This design was run with a modified .lib file in place of the original IHP SG13G2 PDK's. Gate delays, capacitances and power were changed (see the excerpt below), so these are not the results of the original IHP SG13G2. The PDK's .lef, .gds and wire RC files are unchanged.

## config.mk

```make
export PLATFORM = ihp-sg13g2
export DESIGN_NAME = instr_decoder_pipe_flat
export DESIGN_NICKNAME = d
export VERILOG_FILES = /design/src/rtl/instr_decoder_pipe_pkg.sv /design/src/rtl/instr_decoder_pipe_if.sv /design/src/rtl/instr_decoder_pipe_fifo.sv /design/src/rtl/instr_decoder_pipe.sv /design/src/flat_wrapper.sv
export SDC_FILE = /design/constraint.sdc
export NUM_CORES = 1
export LEC_CHECK = 0
export ABC_AREA = 1
export BUFFER_PORTS_ARGS = -buffer_cell sg13g2_buf_4
export CAP_MARGIN = 20
export CORE_ASPECT_RATIO = 1.75
export CORE_MARGIN = 24
export CORE_UTILIZATION = 39
export CTS_CLUSTER_DIAMETER = 200
export DETAILED_ROUTE_END_ITERATION = 10
export LIB_FILES = /design/modified/sg13g2_stdcell_typ_1p20V_25C.lib
export PLACE_DENSITY_LB_ADDON = 0.25
export SLEW_MARGIN = 20
export SYNTH_ARGS = -nofsm -noshare
export SYNTH_HDL_FRONTEND = slang
export SYNTH_SLANG_ARGS = --single-unit
```

## constraint.sdc

```tcl
create_clock -name clk -period 1.3 [get_ports clk]
set_clock_uncertainty 0.15 [all_clocks]
set_input_delay 0.065 -clock clk [delete_from_list [all_inputs] [get_ports clk]]
set_output_delay 0.065 -clock clk [all_outputs]
set_load 0.05 [all_outputs]
```

## src/rtl/instr_decoder_pipe_pkg.sv

```systemverilog
// Shared types and field layout for the buffered instruction decoder.
// Field widths live here so the decoder, its buffer and any reference model
// agree on one layout. Optional feature macro: INSTR_DECODER_ILLEGAL_CNT_EN.
package instr_decoder_pipe_pkg;

    localparam int GRP_W     = 4;
    localparam int REG_IDX_W = 4;
    localparam int OPER_W    = 4;
    localparam int IMM_W     = 16;
    localparam int INSTR_W   = GRP_W + 2*REG_IDX_W + OPER_W + IMM_W;
    localparam int FILL_W    = IMM_W - REG_IDX_W;

    // Bit positions, MSB first: group, ra, rb, then the group-specific tail.
    localparam int RA_LSB    = INSTR_W - GRP_W - REG_IDX_W;
    localparam int RB_LSB    = RA_LSB - REG_IDX_W;
    localparam int RC_LSB    = RB_LSB - REG_IDX_W;
    localparam int FILL_LSB  = OPER_W;
    localparam int OP1_LSB   = IMM_W;

    typedef enum logic [1:0] {
        GRP_0 = 2'd0,
        GRP_1 = 2'd1,
        GRP_2 = 2'd2,
        GRP_3 = 2'd3
    } grp_e;

    typedef struct packed {
        grp_e                 group;
        logic [REG_IDX_W-1:0] ra;
        logic [REG_IDX_W-1:0] rb;
        logic [REG_IDX_W-1:0] rc;
        logic [OPER_W-1:0]    opcode;
        logic [IMM_W-1:0]     imm_val;
    } decoded_t;

    typedef struct packed {
        logic     illegal;
        decoded_t dec;
    } port_out_instr_decoder_t;

    // Split a raw word into fields. Unknown groups decode to all-zero fields
    // so downstream never sees garbage register indices.
    function automatic port_out_instr_decoder_t decode_instr(input logic [INSTR_W-1:0] w);
        port_out_instr_decoder_t r;
        logic [GRP_W-1:0]        g;
        logic [FILL_W-1:0]       fill;
        r    = '0;
        g    = w[INSTR_W-1 -: GRP_W];
        fill = w[FILL_LSB +: FILL_W];
        if (g >= GRP_W'(4)) begin
            r.illegal = 1'b1;
        end else begin
            r.dec.group = grp_e'(g[1:0]);
            r.dec.ra    = w[RA_LSB +: REG_IDX_W];
            r.dec.rb    = w[RB_LSB +: REG_IDX_W];
            if (g == GRP_W'(1)) begin
                r.dec.opcode  = w[OP1_LSB +: OPER_W];
                r.dec.imm_val = w[0 +: IMM_W];
            end else begin
                r.dec.rc      = w[RC_LSB +: REG_IDX_W];
                r.dec.opcode  = w[0 +: OPER_W];
                r.illegal     = (fill != '0);
            end
        end
        return r;
    endfunction

endpackage

```

## src/rtl/instr_decoder_pipe_if.sv

```systemverilog
// Fetch-side and register-read-side handshake bundle for the decoder.
// master: the decoder itself; slave: the surrounding pipeline.
interface instr_decoder_pipe_if;
    import instr_decoder_pipe_pkg::*;

    logic               in_valid;
    logic               in_ready;
    logic [INSTR_W-1:0] in_instr;
    logic               out_valid;
    logic               out_ready;
    decoded_t           out_decoded;
    logic               out_illegal;

    modport master (
        input  in_valid, in_instr, out_ready,
        output in_ready, out_valid, out_decoded, out_illegal
    );

    modport slave (
        output in_valid, in_instr, out_ready,
        input  in_ready, out_valid, out_decoded, out_illegal
    );
endinterface

```

## src/rtl/instr_decoder_pipe_fifo.sv

```systemverilog
// Generic DEPTH x WIDTH buffer with occupancy count and synchronous flush.
// DEPTH must be a power of two so the pointers wrap by natural overflow.
module instr_decoder_fifo #(
    parameter int DEPTH = 2,
    parameter int WIDTH = 8
) (
    input  logic                       clk,
    input  logic                       reset,
    input  logic                       flush,
    input  logic                       push,
    input  logic                       pop,
    input  logic [WIDTH-1:0]           wdata,
    output logic [WIDTH-1:0]           rdata,
    output logic                       full,
    output logic                       empty,
    output logic [$clog2(DEPTH+1)-1:0] count
);
    localparam int PTR_W = $clog2(DEPTH);
    localparam int CNT_W = $clog2(DEPTH+1);

    logic [WIDTH-1:0] mem [DEPTH];
    logic [PTR_W-1:0] wr_ptr;
    logic [PTR_W-1:0] rd_ptr;
    logic [CNT_W-1:0] cnt;
    logic             wr_en;
    logic             rd_en;

    // Flush and reset suppress both sides so a same-cycle pop cannot advance.
    assign wr_en = push && !full && !flush && !reset;
    assign rd_en = pop && !empty && !flush && !reset;

    assign full  = (cnt == CNT_W'(DEPTH));
    assign empty = (cnt == '0);
    assign count = cnt;
    assign rdata = mem[rd_ptr];

    // Storage write; contents need no reset because empty masks the head.
    always_ff @(posedge clk) begin
        if (wr_en) begin
            mem[wr_ptr] <= wdata;
        end
    end

    // Pointer and occupancy tracking with reset over flush priority.
    always_ff @(posedge clk) begin
        if (reset || flush) begin
            wr_ptr <= '0;
            rd_ptr <= '0;
            cnt    <= '0;
        end else begin
            if (wr_en) begin
                wr_ptr <= wr_ptr + PTR_W'(1);
            end
            if (rd_en) begin
                rd_ptr <= rd_ptr + PTR_W'(1);
            end
            unique case ({wr_en, rd_en})
                2'b10:   cnt <= cnt + CNT_W'(1);
                2'b01:   cnt <= cnt - CNT_W'(1);
                default: cnt <= cnt;
            endcase
        end
    end
endmodule

```

## src/rtl/instr_decoder_pipe.sv

```systemverilog
// Buffered instruction decoder: decodes groups 0-3 on the way in, flags
// illegal encodings and queues results for the register-read stage.
// Optional INSTR_DECODER_ILLEGAL_CNT_EN adds a saturating illegal-push counter.
module instr_decoder_pipe
    import instr_decoder_pipe_pkg::*;
#(
    parameter int DEPTH = 2
) (
    input  logic                       clk,
    input  logic                       reset,
    input  logic                       flush,
    instr_decoder_pipe_if.master       bus,
    output logic [$clog2(DEPTH+1)-1:0] count
`ifdef INSTR_DECODER_ILLEGAL_CNT_EN
    ,
    output logic [15:0]                illegal_cnt
`endif
);
    port_out_instr_decoder_t dec_in;
    port_out_instr_decoder_t head;
    logic                    fifo_full;
    logic                    fifo_empty;
    logic                    push;
    logic                    pop;

    assign dec_in = decode_instr(bus.in_instr);

    // No bypass: a full buffer refuses input even when the head is leaving.
    assign bus.in_ready  = !fifo_full && !flush && !reset;
    assign push          = bus.in_valid && bus.in_ready;
    assign pop           = bus.out_valid && bus.out_ready;

    assign bus.out_valid   = !fifo_empty;
    assign bus.out_decoded = fifo_empty ? '0 : head.dec;
    assign bus.out_illegal = !fifo_empty && head.illegal;

    instr_decoder_fifo #(
        .DEPTH (DEPTH),
        .WIDTH ($bits(port_out_instr_decoder_t))
    ) u_fifo (
        .clk   (clk),
        .reset (reset),
        .flush (flush),
        .push  (push),
        .pop   (pop),
        .wdata (dec_in),
        .rdata (head),
        .full  (fifo_full),
        .empty (fifo_empty),
        .count (count)
    );

`ifdef INSTR_DECODER_ILLEGAL_CNT_EN
    // Count accepted illegal words; survives flush, saturates at all-ones.
    always_ff @(posedge clk) begin
        if (reset) begin
            illegal_cnt <= '0;
        end else if (push && dec_in.illegal && (illegal_cnt != 16'hFFFF)) begin
            illegal_cnt <= illegal_cnt + 16'd1;
        end
    end
`endif
endmodule

```

## src/flat_wrapper.sv

```systemverilog
// flat-port wrapper written by rule: the top's interface ports become plain ports
module instr_decoder_pipe_flat import instr_decoder_pipe_pkg::*;
#(
    parameter int DEPTH = 2
)
  (clk, reset, flush, count, bus_in_valid, bus_in_instr, bus_out_ready, bus_in_ready, bus_out_valid, bus_out_decoded, bus_out_illegal);
  instr_decoder_pipe_if bus_i ();
  input  logic clk;
  input  logic reset;
  input  logic flush;
  output logic [$clog2(DEPTH+1)-1:0] count;
  input wire logic [$bits(bus_i.in_valid)-1:0] bus_in_valid;
  input wire logic [$bits(bus_i.in_instr)-1:0] bus_in_instr;
  input wire logic [$bits(bus_i.out_ready)-1:0] bus_out_ready;
  output wire logic [$bits(bus_i.in_ready)-1:0] bus_in_ready;
  output wire logic [$bits(bus_i.out_valid)-1:0] bus_out_valid;
  output wire logic [$bits(bus_i.out_decoded)-1:0] bus_out_decoded;
  output wire logic [$bits(bus_i.out_illegal)-1:0] bus_out_illegal;
  assign bus_i.in_valid = bus_in_valid;
  assign bus_i.in_instr = bus_in_instr;
  assign bus_i.out_ready = bus_out_ready;
  assign bus_in_ready = bus_i.in_ready;
  assign bus_out_valid = bus_i.out_valid;
  assign bus_out_decoded = bus_i.out_decoded;
  assign bus_out_illegal = bus_i.out_illegal;
  instr_decoder_pipe #(.DEPTH(DEPTH)) u_core (.clk(clk), .reset(reset), .flush(flush), .bus(bus_i), .count(count));
endmodule
```

## ihp-sg13g2_excerpts/config.mk

```make
# From ihp-sg13g2/config.mk (excerpt)
# A value set with ?= is a default, which the design's own settings replace.
export DONT_USE_CELLS += \
sg13g2_lgcp_1 \
sg13g2_sighold \
sg13g2_slgcp_1 \
sg13g2_dfrbp_2
export MIN_ROUTING_LAYER    ?= Metal2
export MAX_ROUTING_LAYER    ?= Metal5
```

## ihp-sg13g2_excerpts/tech.lef

```lef
# From ihp-sg13g2/lef/sg13g2_tech.lef (excerpt)
LAYER Metal2
  TYPE ROUTING ;
  DIRECTION VERTICAL ;
  PITCH 0.48 ;
  WIDTH 0.20 ;
END Metal2
LAYER Metal3
  TYPE ROUTING ;
  DIRECTION HORIZONTAL ;
  PITCH 0.42 ;
  WIDTH 0.20 ;
END Metal3
LAYER Metal4
  TYPE ROUTING ;
  DIRECTION VERTICAL ;
  PITCH 0.48 ;
  WIDTH 0.20 ;
END Metal4
LAYER Metal5
  TYPE ROUTING ;
  DIRECTION HORIZONTAL ;
  PITCH 0.42 ;
  WIDTH 0.20 ;
END Metal5
# From ihp-sg13g2/lef/sg13g2_stdcell.lef (excerpt)
SITE CoreSite
  CLASS CORE ;
  SIZE 0.48 BY 3.78 ;
END CoreSite
```

## ihp-sg13g2_excerpts/setRC.tcl

```tcl
# From ihp-sg13g2/setRC.tcl (excerpt)
# Resistance in kohm and capacitance in pF, per um of wire. Final timing uses extracted values instead.
set_layer_rc -layer Metal2 -resistance 2.53519E-03 -capacitance 1.69121E-04
set_layer_rc -layer Metal3 -resistance 1.54329E-03 -capacitance 1.82832E-04
set_layer_rc -layer Metal4 -resistance 6.31424E-04 -capacitance 1.66454E-04
set_layer_rc -layer Metal5 -resistance 6.84051E-04 -capacitance 8.57431E-05
set_wire_rc -signal -resistance 2.07259E-03 -capacitance 1.73072E-04
set_wire_rc -clock -resistance 2.48603E-03 -capacitance 1.44812E-04
```

## ihp-sg13g2_excerpts/modified/cells.lib

```liberty
/* modified .lib (not the original values) */
/* An excerpt, not the whole library; the values are the modified ones that the flow read. It holds,
   for a selection of cell families, the type with the most total area after synthesis of the first
   run. Some cells of the worst setup path after layout of the first run are included. Some of that
   path's arcs have their delay table, with only the index points near the path's slews and loads.
   Of an arc's conditions, only those that set its delay on the path are kept. Further tables are
   examples, with their first few index points only. Everything else is left out. */
/* /design/modified/sg13g2_stdcell_typ_1p20V_25C.lib (modified) */
library (sg13g2_stdcell_typ_1p20V_25C) {
  delay_model : table_lookup;
  capacitive_load_unit (1,pf);
  leakage_power_unit : "1pW";
  time_unit : "1ns";
  voltage_unit : "1V";
  nom_voltage : 1.2;
  power_lut_template (POWER_7x7ds1) {
    variable_1 : input_transition_time;
    variable_2 : total_output_net_capacitance;
  }
  lu_table_template (TIMING_DELAY_7x7ds1) {
    variable_1 : input_net_transition;
    variable_2 : total_output_net_capacitance;
  }
  power_lut_template (passive_POWER_7x1ds1) {
    variable_1 : input_transition_time;
  }
  cell (sg13g2_a21oi_1) {
    area : 9.072;
    cell_leakage_power : 139.662;
    pin (Y) {
      direction : "output";
      function : "!((A1*A2)+B1)";
      timing () {
        related_pin : "A1";
        timing_sense : negative_unate;
        timing_type : combinational;
        cell_rise (TIMING_DELAY_7x7ds1) {
          index_1 ("0.0186, 0.0966, 0.174");
          index_2 ("0.001, 0.0234, 0.039");
          values ( \
            "0.050663, 0.192999, 0.290235", \
            "0.0784596, 0.228055, 0.325749", \
            "0.0936755, 0.257528, 0.356465" \
          );
        }
      }
    }
    pin (A1) {
      direction : "input";
      capacitance : 0.0029235;
    }
    pin (A2) {
      direction : "input";
      capacitance : 0.00295801;
    }
    pin (B1) {
      direction : "input";
      capacitance : 0.00279194;
    }
  }
  cell (sg13g2_buf_1) {
    area : 7.2576;
    pin (X) {
      direction : "output";
      function : "A";
      timing () {
        related_pin : "A";
        timing_sense : positive_unate;
        timing_type : combinational;
        cell_fall (TIMING_DELAY_7x7ds1) {
          index_1 ("0.0966, 0.174");
          index_2 ("0.001, 0.0234, 0.039");
          values ( \
            "0.0769332, 0.127922, 0.159377", \
            "0.0948789, 0.147118, 0.17867" \
          );
        }
      }
    }
    pin (A) {
      direction : "input";
      capacitance : 0.00165227;
    }
  }
  cell (sg13g2_buf_8) {
    area : 23.5872;
    cell_leakage_power : 1364.6;
    pin (X) {
      direction : "output";
      function : "A";
    }
    pin (A) {
      direction : "input";
      capacitance : 0.00625302;
    }
  }
  cell (sg13g2_dfrbpq_1) {
    area : 48.9888;
    cell_leakage_power : 689.197;
    pin (Q) {
      direction : "output";
      function : "IQ";
    }
    pin (CLK) {
      direction : "input";
      capacitance : 0.00196647;
      internal_power () {
        rise_power (passive_POWER_7x1ds1) {
          index_1 ("0.0186, 0.0966, 0.174");
          values ( \
            "0.015576, 0.0150313, 0.0150685" \
          );
        }
      }
    }
    pin (D) {
      direction : "input";
      capacitance : 0.00100793;
    }
    pin (RESET_B) {
      direction : "input";
      capacitance : 0.00361153;
    }
    ff (IQ,IQN) {
      clear : "RESET_B'";
      clocked_on : "CLK";
      next_state : "D";
    }
  }
  cell (sg13g2_dfrbpq_2) {
    area : 50.8032;
    pin (Q) {
      direction : "output";
      function : "IQ";
      timing () {
        related_pin : "CLK";
        timing_sense : non_unate;
        timing_type : rising_edge;
        cell_fall (TIMING_DELAY_7x7ds1) {
          index_1 ("0.0186, 0.0966");
          index_2 ("0.001, 0.0468");
          values ( \
            "0.225175, 0.309378", \
            "0.275904, 0.36001" \
          );
        }
      }
    }
    pin (CLK) {
      direction : "input";
      capacitance : 0.00197313;
    }
    pin (D) {
      direction : "input";
      capacitance : 0.00101053;
    }
    pin (RESET_B) {
      direction : "input";
      capacitance : 0.00364281;
    }
    ff (IQ,IQN) {
      clear : "RESET_B'";
      clocked_on : "CLK";
      next_state : "D";
    }
  }
  cell (sg13g2_inv_1) {
    area : 5.4432;
    cell_leakage_power : 112.146;
    pin (Y) {
      direction : "output";
      function : "!(A)";
      timing () {
        related_pin : "A";
        timing_sense : negative_unate;
        timing_type : combinational;
        cell_rise (TIMING_DELAY_7x7ds1) {
          index_1 ("0.0186, 0.0966");
          index_2 ("0.001, 0.0234, 0.039");
          values ( \
            "0.0166574, 0.0687665, 0.103791", \
            "0.0322651, 0.103177, 0.139597" \
          );
        }
      }
    }
    pin (A) {
      direction : "input";
      capacitance : 0.00260938;
    }
  }
  cell (sg13g2_mux2_1) {
    area : 18.144;
    cell_leakage_power : 312.851;
    pin (X) {
      direction : "output";
      function : "(!S*A0)+(S*A1)";
      timing () {
        related_pin : "A0";
        timing_sense : positive_unate;
        timing_type : combinational;
        cell_rise (TIMING_DELAY_7x7ds1) {
          index_1 ("0.0186, 0.0966");
          index_2 ("0.001, 0.0234, 0.039");
          values ( \
            "0.0769849, 0.1458, 0.189055", \
            "0.111591, 0.18073, 0.22408" \
          );
        }
      }
    }
    pin (A0) {
      direction : "input";
      capacitance : 0.00269713;
    }
    pin (A1) {
      direction : "input";
      capacitance : 0.00279807;
    }
    pin (S) {
      direction : "input";
      capacitance : 0.0048988;
    }
  }
  cell (sg13g2_nand3_1) {
    area : 9.072;
    cell_leakage_power : 228.424;
    pin (Y) {
      direction : "output";
      function : "!(A*B*C)";
      timing () {
        related_pin : "A";
        timing_sense : negative_unate;
        timing_type : combinational;
        cell_fall (TIMING_DELAY_7x7ds1) {
          index_1 ("0.0186, 0.0966");
          index_2 ("0.001, 0.0234");
          values ( \
            "0.0496404, 0.203675", \
            "0.0784453, 0.245302" \
          );
        }
      }
      internal_power () {
        related_pin : "C";
        rise_power (POWER_7x7ds1) {
          index_1 ("0.0186, 0.0966");
          index_2 ("0.001, 0.0234, 0.039");
          values ( \
            "0.00281733, 0.00283161, 0.00278415", \
            "0.002563, 0.00270379, 0.00269685" \
          );
        }
      }
    }
    pin (A) {
      direction : "input";
      capacitance : 0.00241901;
    }
    pin (B) {
      direction : "input";
      capacitance : 0.00252797;
    }
    pin (C) {
      direction : "input";
      capacitance : 0.0025025;
    }
  }
  cell (sg13g2_nor2_1) {
    area : 7.2576;
    cell_leakage_power : 154.238;
    pin (Y) {
      direction : "output";
      function : "!(A+B)";
    }
    pin (A) {
      direction : "input";
      capacitance : 0.00307109;
    }
    pin (B) {
      direction : "input";
      capacitance : 0.00294825;
    }
  }
  cell (sg13g2_nor2_2) {
    area : 10.8864;
    pin (Y) {
      direction : "output";
      function : "!(A+B)";
      timing () {
        related_pin : "A";
        timing_sense : negative_unate;
        timing_type : combinational;
        cell_rise (TIMING_DELAY_7x7ds1) {
          index_1 ("0.0186, 0.0966");
          index_2 ("0.001, 0.0234");
          values ( \
            "0.036243, 0.0977068", \
            "0.0577099, 0.125946" \
          );
        }
      }
    }
    pin (A) {
      direction : "input";
      capacitance : 0.00586135;
    }
    pin (B) {
      direction : "input";
      capacitance : 0.00566036;
    }
  }
  cell (sg13g2_o21ai_1) {
    area : 9.072;
    cell_leakage_power : 246.948;
    pin (Y) {
      direction : "output";
      function : "!((A1+A2)*B1)";
      timing () {
        related_pin : "B1";
        timing_sense : negative_unate;
        timing_type : combinational;
        when : "(!A1 * A2)";
        cell_rise (TIMING_DELAY_7x7ds1) {
          index_1 ("0.0186, 0.0966");
          index_2 ("0.001, 0.0234, 0.039");
          values ( \
            "0.0256871, 0.101786, 0.153028", \
            "0.0489922, 0.144311, 0.196667" \
          );
        }
      }
      internal_power () {
        related_pin : "B1";
        rise_power (POWER_7x7ds1) {
          index_1 ("0.0186, 0.0966");
          index_2 ("0.001, 0.0234, 0.039");
          values ( \
            "0.00176066, 0.00229458, 0.00228666", \
            "0.00160122, 0.0020492, 0.00208971" \
          );
        }
      }
    }
    pin (A1) {
      direction : "input";
      capacitance : 0.00313554;
    }
    pin (A2) {
      direction : "input";
      capacitance : 0.00310676;
    }
    pin (B1) {
      direction : "input";
      capacitance : 0.00298496;
    }
  }
  cell (sg13g2_tiehi) {
    area : 7.2576;
    cell_leakage_power : 92.3251;
    pin (L_HI) {
      direction : "output";
      function : "1";
    }
  }
  cell (sg13g2_xnor2_1) {
    area : 14.5152;
    cell_leakage_power : 465.493;
    pin (Y) {
      direction : "output";
      function : "!(A^B)";
      timing () {
        related_pin : "A";
        timing_sense : non_unate;
        timing_type : combinational;
        cell_rise (TIMING_DELAY_7x7ds1) {
          index_1 ("0.0186, 0.0966");
          index_2 ("0.001, 0.0234, 0.039");
          values ( \
            "0.0739787, 0.253524, 0.375832", \
            "0.111435, 0.297273, 0.420075" \
          );
        }
      }
    }
    pin (A) {
      direction : "input";
      capacitance : 0.00539692;
    }
    pin (B) {
      direction : "input";
      capacitance : 0.00488478;
    }
  }
}
```

(results with the modified .lib)
Yosys cells after proc, flatten, opt, wreduce, memory -nomap -nowiden:

Memories as Yosys holds them, arrays and structs flattened. A register that Yosys moved wholly into a read port is not among the register bits.
Index checks and enable logic that the tools add are counted.

* bits in registers: 4
* memory bits (writable): 70
* word-level logic and storage cells: 44
* memories kept: 1
* input port bits: 37
* output and inout port bits: 39

Memory list
* u_core.u_fifo.mem: words 2, width 35, rd ports 1, clocked after Yosys merged registers in 1, wr ports 1, RTL line instr_decoder_pipe_fifo.sv:21 `logic [WIDTH-1:0] mem [DEPTH];`

* $add $sub $neg: 4
* equal/unequal tests: 4
* order comparisons: 1
* muxes and demuxes: 12
* reduce and logical (&&, ||, !) cells: 19

Operator list (count)
* 2-to-1 mux 34 bit: 2
* 2-to-1 mux 16 bit: 1
* nonzero test 12 bit: 1
* logical AND 1 bit: 11
* 2-to-1 mux 4 bit: 2
* 2-to-1 mux 1 bit: 6
* == test 2 bit, second input constant: 2
* == test 4 x 1 -> 1 bit, second input constant: 1
* >= comparator 4 x 3 -> 1 bit, second input constant: 1
* logical NOT 1 bit: 4
* case mux 2 bit (2 select lines): 1
* adder 1 bit, second input constant: 2
* adder 2 x 1 -> 2 bit, second input constant: 1
* == test 2 x 1 -> 1 bit, second input constant: 1
* logical NOT 2 bit: 1
* nonzero test 2 bit: 1
* subtractor 2 x 1 -> 2 bit, second input constant: 1
* logical OR 1 bit: 1

Depth between registers and ports, before layout:

Gate-level depths: netlist of the first run.

* word-level depth: 10
* mapped depth: 8

By module:

Synthesis of the first run repeated with hierarchy kept, for this count alone.

* cells, all modules: 488
* area, all modules: 7580.6 um2

By module, submodules not included
* instr_decoder_fifo: area an instance 6593.5 um2, instances 1, cells an instance 375
* instr_decoder_pipe: area an instance 987.0 um2, instances 1, cells an instance 113

Least setup slack after synthesis of the first run:

OpenSTA, ideal clock, no wires.

* path kind: flip-flop to output port
* from: reg u_core.u_fifo.cnt[1], in the netlist u_core.u_fifo.count[1]
* to: out bus_out_decoded[24]
* buffers on the path: 1
* cell stages (with the launch flop): 6
* data arrival time: 1.389 ns
* slack: -0.304 ns
* cells stage by stage: dfrbpq_1 nor2_1 inv_1 buf_1 o21ai_1 a21oi_1

* longest elaborated chain between the ends: 2

Ends and longest elaborated chain
* start: declaration: RTL line instr_decoder_pipe_fifo.sv:24 `logic [CNT_W-1:0] cnt;`
* start signal: assignment: RTL line instr_decoder_pipe_fifo.sv:58 `2'b10: cnt <= cnt + CNT_W'(1);`
* start signal: assignment: RTL line instr_decoder_pipe_fifo.sv:59 `2'b01: cnt <= cnt - CNT_W'(1);`
* start signal: assignment: RTL line instr_decoder_pipe_fifo.sv:60 `default: cnt <= cnt;`
* logical NOT 2 bit: RTL line instr_decoder_pipe_fifo.sv:33 `assign empty = (cnt == '0);`
* 2-to-1 mux 34 bit: RTL line instr_decoder_pipe.sv:34 `assign bus.out_decoded = fifo_empty ? '0 : head.dec;`
* end: declaration: RTL line flat_wrapper.sv:17 `output wire logic [$bits(bus_i.out_decoded)-1:0] bus_out_decoded;`

No other way between the ends.

Final worst setup path of the first run:

* from: reg u_core.u_fifo.cnt[1], in the netlist u_core.u_fifo.count[1]
* to: mem u_core.u_fifo.mem[0][11] (netlist name)

* longest elaborated chain between the ends: 10

Ends and longest elaborated chain
* == test 2 bit (*): RTL line instr_decoder_pipe_fifo.sv:32 `assign full = (cnt == CNT_W'(DEPTH));`
* logical NOT 1 bit (*): RTL line instr_decoder_pipe_fifo.sv:29, instr_decoder_pipe.sv:29
* logical AND 1 bit (2 in series): RTL line instr_decoder_pipe.sv:29 `assign bus.in_ready = !fifo_full && !flush && !reset;`
* logical AND 1 bit: RTL line instr_decoder_pipe.sv:30 `assign push = bus.in_valid && bus.in_ready;`
* logical AND 1 bit (*) (3 in series): RTL line instr_decoder_pipe_fifo.sv:29 `assign wr_en = push && !full && !flush && !reset;`
* 2-to-1 mux 1 bit (*): RTL line instr_decoder_pipe_fifo.sv:39 `if (wr_en) begin`
* 2-to-1 mux 1 bit (not written as such) (*): RTL line instr_decoder_pipe_fifo.sv:40 `mem[wr_ptr] <= wdata;`
* end: declaration: RTL line instr_decoder_pipe_fifo.sv:21

Every way passes the cells marked *; elsewhere a longest branch is shown, timed or not.

Use of the excerpt's cells after synthesis of the first run:

Instances and area
* dfrbpq_1: count 75, area 3674.2 um2
* o21ai_1: count 93, area 843.7 um2
* nand3_1: count 60, area 544.3 um2
* inv_1: count 78, area 424.6 um2
* a21oi_1: count 37, area 335.7 um2
* nor2_1: count 45, area 326.6 um2
* buf_8: count 5, area 117.9 um2
* buf_1: count 14, area 101.6 um2
* mux2_1: count 4, area 72.6 um2
* nor2_2: count 3, area 32.7 um2
* xnor2_1: count 1, area 14.5 um2
* tiehi: count 1, area 7.3 um2
* types not in the excerpt (5): count 39, area 341.1 um2
* all cells: count 455, area 6836.7 um2

Worst setup path after layout of the first run, arc by arc:

With extracted wires. A load is pins plus wire; the timer also models wire resistance, so a delay can differ from the table's value at that load.

* path kind: flip-flop to flip-flop
* clock arrival at the launching flip-flop: 0.2152 ns

Arcs
* dfrbpq_2: arc CLK to Q, edges rise to fall, wire delay to the input 0.0000 ns, input slew 0.0214 ns, load 0.0194 pF, arc delay 0.2606 ns
* nand2_2: arc B to Y, edges fall to rise, wire delay to the input 0.0002 ns, input slew 0.0571 ns, load 0.0090 pF, arc delay 0.0560 ns
* nand3_1: arc C to Y, edges rise to fall, wire delay to the input 0.0001 ns, input slew 0.0426 ns, load 0.0084 pF, arc delay 0.1249 ns
* buf_1: arc A to X, edges fall to fall, wire delay to the input 0.0001 ns, input slew 0.1032 ns, load 0.0065 pF, arc delay 0.0909 ns
* nor2_2: arc A to Y, edges fall to rise, wire delay to the input 0.0000 ns, input slew 0.0285 ns, load 0.0228 pF, arc delay 0.0994 ns
* buf_8: arc A to X, edges rise to rise, wire delay to the input 0.0002 ns, input slew 0.1046 ns, load 0.0375 pF, arc delay 0.0996 ns
* buf_16: arc A to X, edges rise to rise, wire delay to the input 0.0005 ns, input slew 0.0311 ns, load 0.0154 pF, arc delay 0.0584 ns
* buf_1: arc A to X, edges rise to rise, wire delay to the input 0.0001 ns, input slew 0.0166 ns, load 0.0090 pF, arc delay 0.0651 ns
* nand3_1: arc A to Y, edges rise to fall, wire delay to the input 0.0001 ns, input slew 0.0407 ns, load 0.0035 pF, arc delay 0.0752 ns
* o21ai_1: arc B1 to Y, edges fall to rise, wire delay to the input 0.0000 ns, input slew 0.0664 ns, load 0.0058 pF, arc delay 0.0588 ns

* data arrival time: 1.2054 ns
* data required time: 1.2030 ns
* slack: -0.0024 ns

(results with the modified .lib)
==> results of run 1 <==
## per-layer routing
layer   routed length [µm]  vias to the layer above
Metal1                   -                     1980
Metal3                6230                       63
Metal2                9220                     1607
Metal4                 274                        0
Metal5                   0                        -
## logic make-up (layout without fill, tap and decap cells)
family | count (synthesis) | count (layout) | synth area share [%]
simple gates | 136 | 136 | 16.5
other cells | 1 | 75 | 0.106
flops | 75 | 75 | 53.7
mux | 4 | 4 | 1.06
xor+xnor | 1 | 1 | 0.212
compound gates | 130 | 130 | 17.3
buf+inv | 108 | 291 | 11.1
## timing repair
action / CTS / global route
hold buffers: 33 / 0
pin swaps: 0 / 6
endpoints found under the setup margin: 63 / 52
setup buffers: 1 / 8
resized for setup: 44 / 36
endpoints found under the hold margin: 65 / 0
## Yosys cell counts
master,n,share of area (%)
buf_4,3,0.64
xnor2_1,1,0.21
tiehi,1,0.11
mux2_1,4,1.1
inv_1,78,6.2
buf_2,8,1.1
nand2_1,16,1.7
o21ai_1,93,12
nor2_1,45,4.8
nor2_2,3,0.48
a21oi_1,37,4.9
dfrbpq_1,75,54
buf_8,5,1.7
buf_1,14,1.5
nor3_1,11,1.5
nand3_1,60,8.0
nor2b_1,1,0.13
## worst reg2reg max path, stage delays in order (launching register included)
cell and delay (ns):
dfrbpq_2 0.26, nand2_2 0.06, nand3_1 0.12, buf_1 0.09, nor2_2 0.10, buf_8 0.10, buf_16 0.06, buf_1 0.07
nand3_1 0.08, o21ai_1 0.06
## power by group
| part | internal, mW | total (mW) | switching [mW] |
|---|---|---|---|
| registers | 4.79 | 4.86 | 0.0716 |
| clock network | 2.89 | 3.53 | 0.630 |
| logic | 0.357 | 0.597 | 0.240 |
## state kept, by name (all words and copies together), names as in the netlist, named ones only
register and cells:
u_core.u_fifo.count 2, u_core.u_fifo.rd_ptr 1, u_core.u_fifo.mem 70, u_core.u_fifo.wr_ptr 1
## final cells by class
type	instances	area, µm²	area share (%)
inverters	78	432	4.00
clock buffers	32	867	8.04
flip-flops and latches	75	3680	34.1
repair buffers	181	2690	24.9
tie cells	75	544	5.04
multi-input cells	271	2580	23.9
## placed cells by master, fill, tap and decap left out, types with 32 or more instances in the layout
cell           Yosys  final
buf_1             14     51
buf_4              3     60
buf_8              5     32
dfrbpq_1          75     73
dlygate4sd3_1      0     33
inv_1             78     74
nand3_1           60     60
nor2_1            45     44
o21ai_1           93     93
tiehi              1     75
## per-stage QoR
step	setup TNS (ns)	total power [mW]	worst slack, ns	instance area, µm²	instances
6_report	-0.00238	8.99	-0.00238	10800	712
5_1_grt	-0.423	9.22	-0.0480	10800	712
4_1_cts	-0.0105	8.98	-0.00526	10400	704
3_5_place_dp	-0.734	5.34	-0.0991	8780	638
3_3_place_gp	-0.0777	5.32	-0.0226	8780	638
2_1_floorplan	0	5.13	0.00225	7540	529
## path summary, 6_finish.rpt
check                                                           to  slack, ns  depth (start not counted)
worst min-delay path                                          flop       0.02                          5
worst min register to register   u_core.u_fifo.mem[1][2]$_DFFE_PP_       0.21                          2
worst max-delay path            u_core.u_fifo.mem[0][11]$_DFFE_PP_     -0.002                          9
worst max register to register  u_core.u_fifo.mem[0][11]$_DFFE_PP_     -0.002                          9
==> impl_metrics.tcl, run 1 <==
set metrics [dict create \
    clk_path_buf_depth 2 \
    drcViolationCount 0 \
    crit_type "reg2reg" \
    crit_path_start "u_core.u_fifo.count[1]$_SDFFE_PP0P_" \
    first_iter_violations 112 \
    diodes 0 \
    drv_fanout 1 \
    cts_buffers 17 \
    use_metal4_pct 0.169 \
    drive_gt1_share_pct 24.2 \
    antenna_left 0 \
    dp_hpwl_mm 12.3 \
    grt_pass1_vias 3890 \
    cts-root-buf "buf_8" \
    nNetsFinal 736 \
    cp.arrival_ns 1.21 \
    hold_path_class "in2reg" \
    area_growth_syn_to_layout_pct 57.9 \
    h-tree-depth 4 \
    io_pins 76 \
    viasPerCell 5.13 \
    fin_crit_sh_pct 100 \
    wirelength_mm 15.7 \
    antenna_found_initial 0 \
    max-vdd-ir-drop_uv 11400 \
    synth_cell_types 17 \
    metal3_usage_pct 9.74 \
    use_metal2_pct 18.2 \
    clkSlewWorstSetupHoldPaths_ns 0.02 \
    wl_per_cell_um 22.1 \
    die-width_um 148 \
    rows 45 \
    crit_chain "nand2_2 -> nand3_1 -> buf_1 -> nor2_2 -> buf_8 -> buf_16 -> buf_1 -> nand3_1 -> o21ai_1" \
    nFillCells 902 \
    grt_pass1_wl_mm 24.7 \
    nWellTaps 0 \
    worst-path-buf-inv 4 \
    start_kind "flop" \
    period_minus_slack_ns 1.30 \
    tightest_slew_ns 0.174 \
    grt_max_degree 17 \
    syn_inst 455 \
    violations "max-fanout violations, negative setup slack" \
    die_h_um 223 \
    yosysSeqAreaShare_pct 53.7 \
    p_leak_nw 795 \
    worstSkewPairLatency_ns 0.22 \
    drv_cap 0 \
    end_kind "flop" \
    p_per_area_mw_per_mm2 833 \
    port_buffers 75 \
    drv_slew 0 \
    synth-seq-cells 75 \
    hold_start "reset" \
    clock-sinks 75 \
    fmax_mhz 768 \
    design.die.area_mm2 0.0330 \
    rsz0062_at_grt "yes" \
    outcome "finished, violations left" \
    timing.final.ws_setup_ns -0.00238 \
    synth_area_mm2 0.00684 \
    gr-total-overflow 0 \
    initial_core_util_pct 40.3 \
    critPathTopFamily "simple AND/OR/NAND/NOR gates" \
    crit_fanout 4 \
    relSlewSlack_pct 93.1 \
    hold-worst-slack_ns 0.0234 \
    final_core_util_pct 63.5 \
    core_mm2 0.0170 \
    cp_slowest_cell "dfrbpq_2" \
    busiest_layer "Metal2" \
    dr.pass1.iters 4 \
    crit_required_ns 1.20 \
    r2r-start "u_core.u_fifo.count[1]$_SDFFE_PP0P_" \
    critPathMaxStageDelay_ns 0.26 \
    yosys_warnings 1 \
    hold_viol 0 \
    vias 3650 \
    setup_viol 1 \
    cts_tree "done" \
    finalWeightedCongestion 0.537 \
    syn_area_per_cell_um2 15.0 \
    grtUsageTotal_pct 6.78 \
]
(Power assumes the default switching activity.)
==> inputs of run 2 (changes only) <==
- SYNTH_HIERARCHICAL: not set -> 1
(results with the modified .lib)
==> run 2 against run 1 <==
Effect of this change: the flow still finishes with violations (max-fanout violations, negative setup slack); critical endpoint is now u_core/u_fifo/mem[1][18]$_DFFE_PP_; wire length up 17%; count of clock-buffer cells in the layout did not move; global-route usage grew 0.36 points.
==> impl_metrics.tcl, run 2 <==
set metrics [dict create \
    p_per_area_mw_per_mm2 750 \
    yosysMostFrequentCell "nor2_1" \
    clkSlewWorstSetupHoldPaths_ns 0.02 \
    dp_hpwl_mm 13.2 \
    crit_fanout 6 \
    finalWeightedCongestion 0.538 \
    syn_inst 488 \
    fmax_mhz 660 \
    dr_wl_metal4_um 522 \
    period_minus_slack_ns 1.51 \
    worstSkewPairLatency_ns 0.22 \
    drcViolationCount 0 \
    crit_type "reg2reg" \
    grt_pass1_wl_mm 28.0 \
    tightest_slew_ns 0.255 \
    yosysSeqAreaShare_pct 48.5 \
    die_h_um 232 \
    cts_buffers 17 \
    drv_fanout 1 \
    seqCellArea_mm2 0.00368 \
    fin_crit_sh_pct 117 \
    synth_top_area_share_pct 48.5 \
    syn_area_per_cell_um2 15.5 \
    outcome "finished, violations left" \
    cts-root-buf "buf_8" \
    antenna_left 0 \
    relSlewSlack_pct 89.8 \
    cp_slowest_cell "dfrbpq_2" \
    nWellTaps 0 \
    metal2_length_mm 10.8 \
    rsz0062_at_grt "yes" \
    crit_required_ns 1.20 \
    drive_gt1_share_pct 39.0 \
    hold_path_class "in2reg" \
    drv_cap 0 \
    clk_path_buf_depth 2 \
    dr.pass1.iters 5 \
    grt_pass1_vias 4060 \
    rows 48 \
    diodes 0 \
    setup_viol 73 \
    clock-sinks 75 \
    synth_top_area_cell "dfrbpq_1" \
    yosys-top-cells-area "dfrbpq_1 48%, nor2_1 18%, mux2_1 8.4%, nor2b_1 7.7%, nor2_2 5.3%" \
    core_mm2 0.0191 \
    vias 3852 \
    dp_cells 685 \
    multi_input_area_mm2 0.00373 \
    p_leak_nw 907 \
    cts_tree "done" \
    crit_chain "inv_2 -> nand2_2 -> inv_2 -> nor3_2 -> and2_2 -> nand2_2 -> nor3_2 -> buf_2 -> buf_16 -> buf_8 -> nor2_2 -> nor2_1" \
    fin_cells 782 \
    net-switching-power_mw 1.01 \
    final_common_cell "nor2_2" \
    largest_reg_flops 70 \
    p_clk_share_pct 37.6 \
    nFillCells 909 \
    gr-total-overflow 0 \
    dr_wl_metal3_mm 7.04 \
    pwr-share-seq_pct 53.1 \
    nNetsFinal 806 \
    io_pins 76 \
    largest_register "u_core/u_fifo/mem" \
    routed.top_layer "Metal5" \
    critPathMaxStageDelay_ns 0.25 \
    switching_share_pct 10.7 \
    internal-power_mw 8.43 \
    initial_core_util_pct 39.7 \
    end_kind "flop" \
    hold_viol 0 \
    timing.final.ws_setup_ns -0.215 \
    cp.arrival_ns 1.41 \
    violations "max-fanout violations, negative setup slack" \
    antenna_found_initial 0 \
    start_kind "flop" \
    mostFrequentLayoutCells "126 x nor2_2, 101 x nor2_1, 75 x tiehi, 73 x buf_4, 72 x dfrbpq_1" \
    dpl_worst_slack_ns -0.137 \
    synth_cell_types 19 \
    die-width_um 153 \
    h-tree-depth 4 \
    drv_slew 0 \
    viasPerCell 4.93 \
    grt_max_degree 17 \
    grtUsageTotal_pct 7.14 \
    total_power_mw 9.44 \
    wl_per_cell_um 23.5 \
    ys_top_cells_by_count "190 x nor2_1, 75 x dfrbpq_1, 64 x nor2b_1, 37 x nor2_2, 35 x mux2_1" \
    wirelength_mm 18.4 \
    synth_area_mm2 0.00758 \
    synthFlopType "dfrbpq_1" \
    yosys_warnings 5 \
    design.die.area_mm2 0.0357 \
    first_iter_violations 216 \
    max-vdd-ir-drop_uv 10800 \
    area_growth_syn_to_layout_pct 66.1 \
    pwr-share-comb_pct 9.3 \
    synth-seq-cells 75 \
    port_buffers 75 \
]
[run 2: cell types whose count changed in the layout (fill, tap and decap cells not counted), sizes merged, moves of 28 or more]
cell | previous run | this run
inv | 78 | 23
buf | 180 | 208
o21ai | 93 | 4
a21oi | 37 | 3
mux2 | 4 | 35
nor2b | 1 | 64
nand3 | 60 | 3
nor2 | 48 | 227
[run 2: per-layer routing]
layer	vias up	track usage, %
Metal1	2073	-
Metal5	-	0
Metal4	2	0.379
Metal2	1690	19.4
Metal3	87	9.87
[run 2: critical path: cells and delay by family (launching register included)]
| kind | cells | cell delay (ns) |
|---|---|---|
| DFF | 1 | 0.25 |
| buffers and inverters | 5 | 0.31 |
| and+or+nand+nor | 7 | 0.61 |
[run 2: per-stage QoR]
| step | area (µm²) | util [%] | hold WS [ns] | TNS (ns) |
|---|---|---|---|---|
| final | 12600 | 66.0 | 0.0721 | -9.88 |
| after global routing | 12600 | 66.0 | 0.0814 | -15.03 |
| after CTS | 12100 | 63.6 | 0.0483 | -4.31 |
| after detailed placement | 9490 | 49.8 | 0.171 | -6.31 |
| after global placement | 9490 | 49.8 | 0.163 | -3.08 |
| after floorplan | 8300 | - | 0.0482 | -40.13 |
[run 2: area by class of cell]
type	count	area share, %
Sequential cell	75	29.2
Tie cell	75	4.32
Clock buffer	32	6.89
Inverter	23	1.35
Timing Repair Buffer	211	28.6
Multi-Input combinational cell	366	29.6
[run 2: what timing repair did]
item / 4_1_cts / 5_1_grt
endpoints found under the hold margin: 67 / 0
gates resized for setup: 139 / 64
setup buffers: 33 / 11
hold buffers: 35 / 0
pin swaps: 33 / 22
endpoints found under the setup margin: 103 / 102
[run 2: kinds of logic (layout without fill, tap and decap cells)]
group | Yosys count | after routing | share of synthesized area [%]
simple gates | 324 | 324 | 35.1
mux | 35 | 35 | 8.38
compound gates | 7 | 7 | 0.838
flops | 75 | 75 | 48.5
buf+inv | 46 | 266 | 7.11
other cells | 1 | 75 | 0.0957
[run 2: power groups by stage]
stage / sequential (mW) / clock [mW] / combinational [mW]
6_report: 5.01 / 3.55 / 0.876
5_1_grt: 5.03 / 3.69 / 0.946
4_1_cts: 5.01 / 3.59 / 0.847
3_5_place_dp: 5.03 / 0 / 0.693
3_3_place_gp: 5.02 / 0 / 0.681
2_1_floorplan: 4.99 / 0 / 0.530
[run 2: final timing paths]
kind / start / to / slack (ns) / depth (start not counted)
worst max-delay path: u_core/u_fifo/count[0]$_SDFFE_PP0P_ / u_core/u_fifo/mem[1][18]$_DFFE_PP_ / -0.21 / 12
worst min-delay path: flush / u_core/u_fifo/count[1]$_SDFFE_PP0P_ / 0.07 / 5
worst max register to register: u_core/u_fifo/count[0]$_SDFFE_PP0P_ / u_core/u_fifo/mem[1][18]$_DFFE_PP_ / -0.21 / 12
worst min register to register: u_core/u_fifo/mem[0][27]$_DFFE_PP_ / u_core/u_fifo/mem[0][27]$_DFFE_PP_ / 0.21 / 2
